<file path="src/rtl/sram_rr_arbiter.sv">
// sram_rr_arbiter: two-channel req/ack arbiter that owns a single-port SRAM; one access in flight.
// Optional macro SRAM_ARB_FIXED_PRIORITY_EN: channel A always wins ties and no round-robin pointer exists.
module sram_rr_arbiter #(
  parameter int ADDR_WIDTH   = 8,
  parameter int DATA_WIDTH   = 16,
  parameter int READ_LATENCY = 1
) (
  input  logic                  Clk_In,
  input  logic                  Reset_In,
  input  logic                  A_Req_In,
  input  logic                  A_Write_In,
  input  logic [ADDR_WIDTH-1:0] A_Address_In,
  input  logic [DATA_WIDTH-1:0] A_Data_In,
  output logic                  A_Ack_Out,
  output logic [DATA_WIDTH-1:0] A_Data_Out,
  input  logic                  B_Req_In,
  input  logic                  B_Write_In,
  input  logic [ADDR_WIDTH-1:0] B_Address_In,
  input  logic [DATA_WIDTH-1:0] B_Data_In,
  output logic                  B_Ack_Out,
  output logic [DATA_WIDTH-1:0] B_Data_Out,
  output logic [DATA_WIDTH-1:0] Sram_Data_Out,
  output logic [ADDR_WIDTH-1:0] Sram_Address_Out,
  output logic                  Sram_Write_Enable_Out,
  output logic                  Sram_Read_Enable_Out,
  input  logic [DATA_WIDTH-1:0] Sram_Data_In,
  output logic                  Busy_Out
);

  localparam int CNT_W = 2;

  typedef enum logic [1:0] {IDLE, ISSUE, WAIT, RESP} state_t;

  state_t           state, state_nxt;
  logic             grant_b;
  logic             win_b;
  logic             cmd_write;
  logic [CNT_W-1:0] lat_cnt;

`ifdef SRAM_ARB_FIXED_PRIORITY_EN
  assign grant_b = B_Req_In & ~A_Req_In;
`else
  // ptr_b = 1 means B wins the next tie
  logic ptr_b;
  assign grant_b = B_Req_In & (~A_Req_In | ptr_b);
`endif

  always_comb begin
    state_nxt = state;
    case (state)
      IDLE:    if (A_Req_In || B_Req_In) state_nxt = ISSUE;
      ISSUE:   state_nxt = cmd_write ? RESP : WAIT;
      WAIT:    if (lat_cnt == '0) state_nxt = RESP;
      RESP:    state_nxt = IDLE;
      default: state_nxt = IDLE;
    endcase
  end

  always_ff @(posedge Clk_In) begin
    if (!Reset_In) begin
      state                 <= IDLE;
      lat_cnt               <= '0;
      win_b                 <= 1'b0;
      cmd_write             <= 1'b0;
      A_Ack_Out             <= 1'b0;
      B_Ack_Out             <= 1'b0;
      A_Data_Out            <= '0;
      B_Data_Out            <= '0;
      Sram_Data_Out         <= '0;
      Sram_Address_Out      <= '0;
      Sram_Write_Enable_Out <= 1'b0;
      Sram_Read_Enable_Out  <= 1'b0;
      Busy_Out              <= 1'b0;
`ifndef SRAM_ARB_FIXED_PRIORITY_EN
      ptr_b                 <= 1'b0;
`endif
    end else begin
      state                 <= state_nxt;
      Busy_Out              <= (state_nxt != IDLE);
      Sram_Write_Enable_Out <= 1'b0;
      Sram_Read_Enable_Out  <= 1'b0;
      A_Ack_Out             <= 1'b0;
      B_Ack_Out             <= 1'b0;
      case (state)
        // grant: latch the winner's command straight onto the SRAM pins
        IDLE: begin
          if (state_nxt == ISSUE) begin
            win_b                 <= grant_b;
            cmd_write             <= grant_b ? B_Write_In : A_Write_In;
            Sram_Address_Out      <= grant_b ? B_Address_In : A_Address_In;
            Sram_Data_Out         <= grant_b ? B_Data_In : A_Data_In;
            Sram_Write_Enable_Out <= grant_b ? B_Write_In : A_Write_In;
            Sram_Read_Enable_Out  <= grant_b ? ~B_Write_In : ~A_Write_In;
          end
        end
        ISSUE: begin
          lat_cnt <= CNT_W'(READ_LATENCY - 1);
          if (cmd_write) begin
            A_Ack_Out <= ~win_b;
            B_Ack_Out <= win_b;
          end
        end
        // read data is valid on the last wait cycle
        WAIT: begin
          if (lat_cnt == '0) begin
            if (win_b) B_Data_Out <= Sram_Data_In;
            else       A_Data_Out <= Sram_Data_In;
            A_Ack_Out <= ~win_b;
            B_Ack_Out <= win_b;
          end else begin
            lat_cnt <= lat_cnt - 1'b1;
          end
        end
        RESP: begin
`ifndef SRAM_ARB_FIXED_PRIORITY_EN
          ptr_b <= ~win_b;
`endif
        end
        default: ;
      endcase
    end
  end

endmodule

</file>
<file path="config.mk">
export PLATFORM = ihp-sg13g2
export DESIGN_NAME = sram_rr_arbiter
export DESIGN_NICKNAME = d
export VERILOG_FILES = /design/src/rtl/sram_rr_arbiter.sv
export SDC_FILE = /design/constraint.sdc
export NUM_CORES = 1
export LEC_CHECK = 0
export BUFFER_PORTS_ARGS = -buffer_cell sg13g2_buf_2
export CORE_AREA = 24 24 191 111
export DETAILED_ROUTE_END_ITERATION = 7
export DIE_AREA = 0 0 215 135
export GPL_TIMING_DRIVEN = 1
export PLACE_DENSITY = 0.85
export REMOVE_ABC_BUFFERS = 1
export SYNTH_ARGS = -nofsm -noshare
export SYNTH_HDL_FRONTEND = slang
export SYNTH_SLANG_ARGS = --single-unit
export TNS_END_PERCENT = 50
</file>
<file path="constraint.sdc">
create_clock -name Clk_In -period 1.1 [get_ports Clk_In]
set_clock_uncertainty 0.05 [all_clocks]
set_input_delay 0.22 -clock Clk_In [delete_from_list [all_inputs] [get_ports Clk_In]]
set_output_delay 0.22 -clock Clk_In [all_outputs]
set_load 0.01 [all_outputs]
</file>
# After elaboration in Yosys (flattened, before gate mapping)
# Cells that the tools add are included.
[word_totals]
regBits = 68
rom_bits = 0
ramBits = 0
latchBits = 0
wordCells = 52
in_bits = 70
n_memories = 0
[classes]
bitwise = 6
order_cmp = 0
n_shift = 0
reduce_logical = 10
n_addsub = 1
muxes = 16
mul = 0
eq_ne = 5
n_div = 0
[ops]
columns = ["cell", "count"]
rows = [
  ["16-bit two-way mux", 1],
  ["3-bit AND reduction", 3],
  ["8-bit two-way mux", 1],
  ["2-bit case mux with 4 select lines", 1],
  ["1-bit two-way mux", 7],
  ["2-bit two-way mux", 3],
  ["2-bit by 1-bit equality test with 1-bit output (second input constant)", 2],
  ["2-bit equality test (second input constant)", 2],
  ["2-bit zero test", 2],
  ["1-bit inverter", 4],
  ["1-bit case mux with 2 select lines", 2],
  ["2-bit case mux with 2 select lines", 1],
  ["2-bit AND reduction", 2],
  ["2-bit nonzero test", 2],
  ["2-bit != test (second input constant)", 1],
  ["2-bit by 1-bit subtractor with 2-bit output (second input constant)", 1],
  ["1-bit AND", 1],
  ["1-bit logical OR", 1],
  ["1-bit bitwise OR", 1],
]

# Depth between registers and ports, before layout
# Gate-level depths: netlist of run 1.
[depth]
word_depth = 5
ltp_mapped = 5

# Worst setup path after synthesis of run 1
# Ideal clock, no wire load.
[synth_timing]
path_kind = "flip-flop to flip-flop"
from = "register state[0]"
to = "register A_Data_Out[10]"
slack_ns = -0.044
arrival_time_ns = 0.973
required_time_ns = 0.928
setup_ns = 0.122
period_less_slack_ns = 1.144
stages_incl_launch_ff = 5
path_cell_list = "dfrbpq_1 > nand2b_2 > nor4_2 > buf_8 > mux2_1"
[synth_between]
elab_chain_len = 2
[synth_lines]
columns = ["item", "line", "source"]
rows = [
  ["start, declared", "34", "state_t state, state_nxt;"],
  ["start signal, assigned", "78", "state <= state_nxt;"],
  ["2-bit equality test", "84", "case (state)"],
  ["3-bit AND reduction (no line)", "n/a", ""],
  ["end signal, assigned", "107", "else A_Data_Out <= Sram_Data_In;"],
  ["end, declared", "15", "output logic [DATA_WIDTH-1:0] A_Data_Out,"],
]
# Every way passes these cells.
# A chain may end at the register's enable or synchronous reset.

# Worst setup path after layout of run 1
[layout_timing]
from = "register state[0]"
to = "register A_Data_Out[7]"
# The elaborated chain is that of the path after synthesis.

==> results of run 1 <==
worst max-delay path: cells and delay by family (launching register included):
| kind | cells | cell delay (ns) |
|---|---|---|
| muxes | 1 | 0.17 |
| and+or+nand+nor | 2 | 0.26 |
| buffers and inverters | 2 | 0.24 |
| DFF | 1 | 0.21 |
final cells by class:
type / instances / area [um2]
flip-flops and latches: 68 / 3330
multi-input cells: 216 / 2560
tie cells: 68 / 494
repair buffers: 187 / 1830
inverters: 29 / 158
fillers: 659 / 4660
clock inverters: 12 / 65.3
clock buffers: 17 / 749
kinds of logic after synthesis:
logic type                after synthesis  synth area share, %
xor gates and xnor gates                1                0.230
DFF                                    68                 52.7
muxes                                  32                 9.36
other                                   1                0.115
AOI/OAI and AO/OA                      84                 16.5
and+or+nand+nor                        99                 14.4
buffers and inverters                  62                 6.60
cells in the final DEF (no fill, tap or decap), types with 3 or more instances in the layout:
cell	n
nand3_1	3
nor2b_1	3
tiehi	68
a21oi_1	6
mux2_1	26
buf_1	29
nor3_1	4
buf_16	16
buf_2	141
buf_8	11
dfrbpq_1	67
o21ai_1	25
nor2_1	4
buf_4	7
nand2_1	4
inv_1	41
a221oi_1	51
and2_1	73
mux2_2	6
how the worst min path moves through the flow:
stage / cells after the start / slack (ns) / start / endpoint
after global routing: 3 / 0.04 / A_Data_In[4] / Sram_Data_Out[4]
final: 2 / 0.05 / A_Write_In / Sram_Read_Enable_Out
after floorplan: 2 / 0.23 / ptr_b / ptr_b
after global placement: 2 / 0.24 / Sram_Address_Out[7] / Sram_Address_Out[7]
after detailed placement: 2 / 0.24 / Sram_Address_Out[7] / Sram_Address_Out[7]
after CTS: 2 / 0.04 / A_Write_In / Sram_Read_Enable_Out
power by group:
| group | internal [mW] | switching [mW] | total, mW |
|---|---|---|---|
| combinational | 0.763 | 0.787 | 1.55 |
| sequential | 3.88 | 0.152 | 4.03 |
| clock | 2.20 | 0.890 | 3.09 |
| total | 6.85 | 1.83 | 8.68 |
cell usage after synthesis, types with 2 or more instances:
| cell | n |
|---|---|
| nor2b_1 | 3 |
| buf_1 | 30 |
| o21ai_1 | 25 |
| dfrbpq_1 | 68 |
| and2_1 | 73 |
| nand3_1 | 3 |
| nor3_1 | 4 |
| mux2_1 | 26 |
| buf_2 | 2 |
| inv_1 | 29 |
| mux2_2 | 6 |
| nand2_1 | 4 |
| nor2_1 | 4 |
| a221oi_1 | 51 |
| a21oi_1 | 6 |
through the flow:
step / setup TNS (ns) / setup slack, ns / power, mW / utilization [%] / instance area [um2]
after floorplan: -11.94 / -0.269 / 4.78 / - / 6550
after global placement: 0 / 0.0324 / 5.52 / 60.2 / 8340
after detailed placement: 0 / 0.00664 / 5.56 / 60.2 / 8340
after CTS: 0 / 0.0133 / 8.68 / 66.1 / 9150
after global routing: -0.00419 / -0.00419 / 9.03 / 66.3 / 9190
final: 0 / 0.0405 / 8.68 / 66.3 / 9190
registers in the layout, summed over array words and instances, names as in the netlist, 2 cells and up:
register          cells
lat_cnt               2
Sram_Data_Out        16
Sram_Address_Out      8
A_Data_Out           16
state                 2
B_Data_Out           16
per-layer routing:
layer	wire, um	part of all wire (%)	up-vias
Metal1	-	-	1717
Metal2	8730	56	1383
Metal3	6670	43	56
Metal4	269	1.7	0
Metal5	0	0	-
timing repair:
action	4_1_cts	5_1_grt
hold buffers	0	0
gates resized for setup	0	7
setup endpoints to repair	0	41
setup buffers	0	1
==> impl_metrics.yaml, run 1 <==
finish:
  area_growth_pct: 45.4
  layout.cells.non_filler: 597
  drive_gt1_share_pct: 31.2
  finalNetCount: 657
  num_antenna_cells: 0
routing:
  remaining_drc_errors: 0
  post_drt_wl_per_cell_um: 26.3
  postRouteAntennaNets: 0
  first_pass_iters: 4
  wl_mm: 15.7
  num_vias: 3156
  viasPerCell: 5.29
  first_iter_violations: 220
clock_tree:
  cts-root-buf: "buf_8"
  numCtsBuffers: 17
  cts_tree: "done"
  clk_pin_slew_ns: 0.03
  clock_path_buffers: 2
  cts_num_sinks: 68
  clock_latency_ns: 0.29
  htree_levels: 4
die:
  num_rows: 22
  dieArea_um2: 29000
  chipHeight_um: 135
  core-area_um2: 13900
  nWellTaps: 0
  die_x_um: 215
  initial_core_util_pct: 45.6
  ios: 131
setup_path:
  cp-endpoint: "A_Data_Out[7]"
  crit_arrival_ns: 1.18
  end_kind: "register"
  rrSetupSlack_ns: 0.04
  startpoint: "state[0]"
  crit_path_start_kind: "register"
  slowest_delay_ns: 0.21
  worstPathRequired_ns: 1.22
  cpMaxStageDelayCell: "dfrbpq_1"
  r2r-start: "state[0]"
  r2r_end: "A_Data_Out[7]"
  cp_max_fo: 6
  critPathKind: "reg -> reg"
  crit_chain: "nand2b_2 > nor4_2 > buf_2 > buf_4 > mux2_1"
  reg2regPathDepth: 5
yosys:
  postSynthCellCount: 347
  ys_ff_latch: 68
  yosysWarnings: 1
  synth.area.top_cells: "dfrbpq_1, a221oi_1, and2_1"
  synth_area_um2: 6320
  synth_top_area_cell: "dfrbpq_1"
  netlist.area_leader.share_pct: 52.7
  synth_ff_type: "dfrbpq_1"
  postSynthAreaPerCell_um2: 18.2
  ys_types: 28
  synth-seq-area-share_pct: 52.7
sta:
  fin_hold_ws_ns: 0.0546
  drv_fanout: 1
  min_period_ns: 1.06
  setup_violations: 0
  hold_viol: 0
  maxSlewViolCount: 0
  tightest_slew_ns: 0.195
  max_freq_mhz: 944
  slew_headroom_pct: 92.2
  finalCritPeriodShare_pct: 96.3
global_route:
  grt_busiest_layer: "Metal2"
  overflow: 0
  grt.total_usage_pct: 7.27
  grt_pass1_vias: 3424
  grt_max_degree: 17
  grtUsagemetal4_pct: 0
  grt_use_metal2_pct: 18.9
  use_metal3_pct: 11.2
  antenna_found_initial: 0
  grt_pass1_wl_mm: 23.3
power:
  leakagePower_nw: 369
  power.density_nw_per_um2: 944
  max-vdd-ir-drop_mv: 9.80
outcome:
  outcome: "complete, but fails checks"
  violations: "fanout limit"
placement:
  io_buffers: 130
  dp_hpwl_mm: 12.7
  place_congestion: 0.539
  placedCellCount: 567
worst_hold_path:
  hp-class: "in -> reg"
job:
  drv_cap: 0
No activity file was read; power rests on OpenSTA's default activity.
==> inputs of run 2 (changes only) <==
--- a/config.mk
+++ b/config.mk
@@ -6,11 +6,12 @@
 export NUM_CORES = 1
 export LEC_CHECK = 0
 export BUFFER_PORTS_ARGS = -buffer_cell sg13g2_buf_2
-export CORE_AREA = 24 24 191 111
+export CORE_AREA = 24 24 189 110
+export CTS_BUF_LIST = sg13g2_buf_8
 export DETAILED_ROUTE_END_ITERATION = 7
-export DIE_AREA = 0 0 215 135
+export DIE_AREA = 0 0 213 134
 export GPL_TIMING_DRIVEN = 1
-export PLACE_DENSITY = 0.85
+export PLACE_DENSITY = 0.86
 export REMOVE_ABC_BUFFERS = 1
 export SYNTH_ARGS = -nofsm -noshare
 export SYNTH_HDL_FRONTEND = slang
==> constraint.sdc (replaced) <==
create_clock -name Clk_In -period 1.1 [get_ports Clk_In]
set_clock_uncertainty 0.05 [all_clocks]
set_input_delay 0.055 -clock Clk_In [delete_from_list [all_inputs] [get_ports Clk_In]]
set_output_delay 0.055 -clock Clk_In [all_outputs]
set_load 0.01 [all_outputs]
==> run 2 against run 1 <==
The flow still finishes with violations (fanout limit). Sequential share of layout area fell by 0.35 points. Critical path depth rose by 1. Maximum frequency rose by 0.24%. Power fell by 12%. Cell count rose by 6.5%. Worst hold slack improved by 0.00069 ns. Clock-buffer cell count did not move. Sequential power barely moved. Register-to-register slack barely moved. Largest power group unchanged.
==> impl_metrics.yaml, run 2 (synthesis gave the netlist of run 1 again) <==
power:
  leakagePower_nw: 349
  total_power_mw: 7.62
  max-vdd-ir-drop_mv: 17.8
  power.density_nw_per_um2: 821
setup_path:
  critPathKind: "reg -> reg"
  cp-endpoint: "Sram_Data_Out[5]"
  slowest_delay_ns: 0.19
  startpoint: "state[1]"
  worstPathRequired_ns: 1.11
  reg2regPathDepth: 6
  crit_chain: "buf_2 > nor2_1 > nand2_2 > buf_2 > buf_1 > a221oi_1"
  end_kind: "register"
  r2r_end: "Sram_Data_Out[5]"
  crit_arrival_ns: 1.07
  cp_max_fo: 6
  crit_path_start_kind: "register"
  cpMaxStageDelayCell: "dfrbpq_2"
  rrSetupSlack_ns: 0.04
  cp_top_family: "buffers and inverters"
  critPathMostFrequentCell: "buf_2"
  crit_buf_inv: 3
  crit_cells: 6
  r2r-start: "state[1]"
sta:
  min_period_ns: 1.06
  setup_violations: 0
  drv_fanout: 1
  max_freq_mhz: 946
  maxSlewViolCount: 0
  slew_headroom_pct: 88.8
  layout_setup_ws_ns: 0.0430
  hold_viol: 0
  fin_hold_ws_ns: 0.0553
  tightest_slew_ns: 0.280
  finalCritPeriodShare_pct: 96.1
placement:
  dpl-instance-area_um2: 8280
  io_buffers: 130
  place_congestion: 0.566
  pre_cts_ws_ns: 0.00198
  placedCellCount: 574
  dp_hpwl_mm: 13.8
finish:
  num_antenna_cells: 0
  top_regs: "A_Data_Out (16), B_Data_Out (16), Sram_Data_Out (16)"
  layout_common_cells: "buf_2, and2_1, tiehi"
  final_common_cell: "buf_2"
  layout.cells.non_filler: 636
  area_growth_pct: 46.8
  finalNetCount: 696
  stdcell_area_um2: 9280
  drive_gt1_share_pct: 28.5
routing:
  wl_metal2_mm: 9.48
  num_vias: 3489
  highest_layer: "Metal4"
  route.metal4.wl_um: 481
  postRouteAntennaNets: 0
  remaining_drc_errors: 0
  first_pass_iters: 4
  first_iter_violations: 225
  viasPerCell: 5.49
  wl_mm: 17.2
  post_drt_wl_per_cell_um: 27.0
  route.metal3.wl_mm: 7.22
clock_tree:
  cts_tree: "done"
  clk_pin_slew_ns: 0.03
  numCtsBuffers: 17
  clock_latency_ns: 0.22
  cts_num_sinks: 68
  cts-root-buf: "buf_8"
  htree_levels: 4
  clock_path_buffers: 2
die:
  num_rows: 22
  die_x_um: 213
  core-area_um2: 13700
  dieArea_um2: 28500
  ios: 131
  nWellTaps: 0
  chipHeight_um: 134
  initial_core_util_pct: 46.2
global_route:
  grt_max_degree: 17
  overflow: 0
  grt_pass1_vias: 3609
  grt_pass1_wl_mm: 25.4
  grt.total_usage_pct: 7.84
  antenna_found_initial: 0
outcome:
  outcome: "complete, but fails checks"
  violations: "fanout limit"
worst_hold_path:
  min_from: "Sram_Data_In[4]"
  hp-class: "in -> reg"
  hold_depth: 3
job:
  drv_cap: 0
## run 2: cell types whose count changed in the layout (fill, tap and decap cells not counted)
| cell | previous run | this run |
|---|---|---|
| dlygate4sd3_1 | 0 | 25 |
| buf_4 | 7 | 6 |
| buf_8 | 11 | 23 |
| buf_16 | 16 | 0 |
| buf_1 | 29 | 48 |
## run 2: worst register-to-register path, delay by kind of cell (launching register included)
family | cells | stage delay, ns
flip-flops | 1 | 0.19
buffers and inverters | 3 | 0.29
AND/OR/NAND/NOR | 2 | 0.19
AO/OA/AOI/OAI | 1 | 0.18
## run 2: how the worst min path moves through the flow
stage | endpoint
finish | B_Data_Out[4]
global route | B_Data_Out[2]
CTS | B_Data_Out[4]
detailed placement | Sram_Read_Enable_Out
global placement | Sram_Read_Enable_Out
floorplan | Sram_Read_Enable_Out
## run 2: power by group
part / switching [mW] / internal [mW]
sequential: 0.137 / 3.88
combinational: 0.860 / 0.893
clock: 0.697 / 1.15
total: 1.69 / 5.93
## run 2: per-layer routing
metal | up-vias | GRT usage [%]
Metal1 | 1793 | -
Metal2 | 1594 | 20.1
Metal3 | 102 | 12.2
Metal4 | 0 | 0.0315
Metal5 | - | 0
## run 2: through the flow
| step | util [%] | TNS, ns |
|---|---|---|
| 4_1_cts | 67.0 | 0 |
| 5_1_grt | 67.8 | -0.0452 |
| 3_3_place_gp | 60.3 | 0 |
| 2_1_floorplan | - | -9.81 |
| 3_5_place_dp | 60.5 | 0 |
| 6_report | 67.8 | 0 |
## run 2: repair_timing
item | CTS | global route
setup buffers | 3 | 5
pin swaps | 1 | 4
hold buffers | 25 | 0
endpoints found under the hold margin | 25 | 0
cloned | 0 | 0
gates resized for setup | 0 | 12
setup endpoints to repair | 3 | 38
## run 2: layout make-up
cell class	instances	area [um2]
fill	644	4410
sequential	68	3330
multi-input combinational	216	2560
timing repair buffer	226	2260
tie	68	494
clock buffer	17	401
inverter	29	158
clock inverter	12	65.3
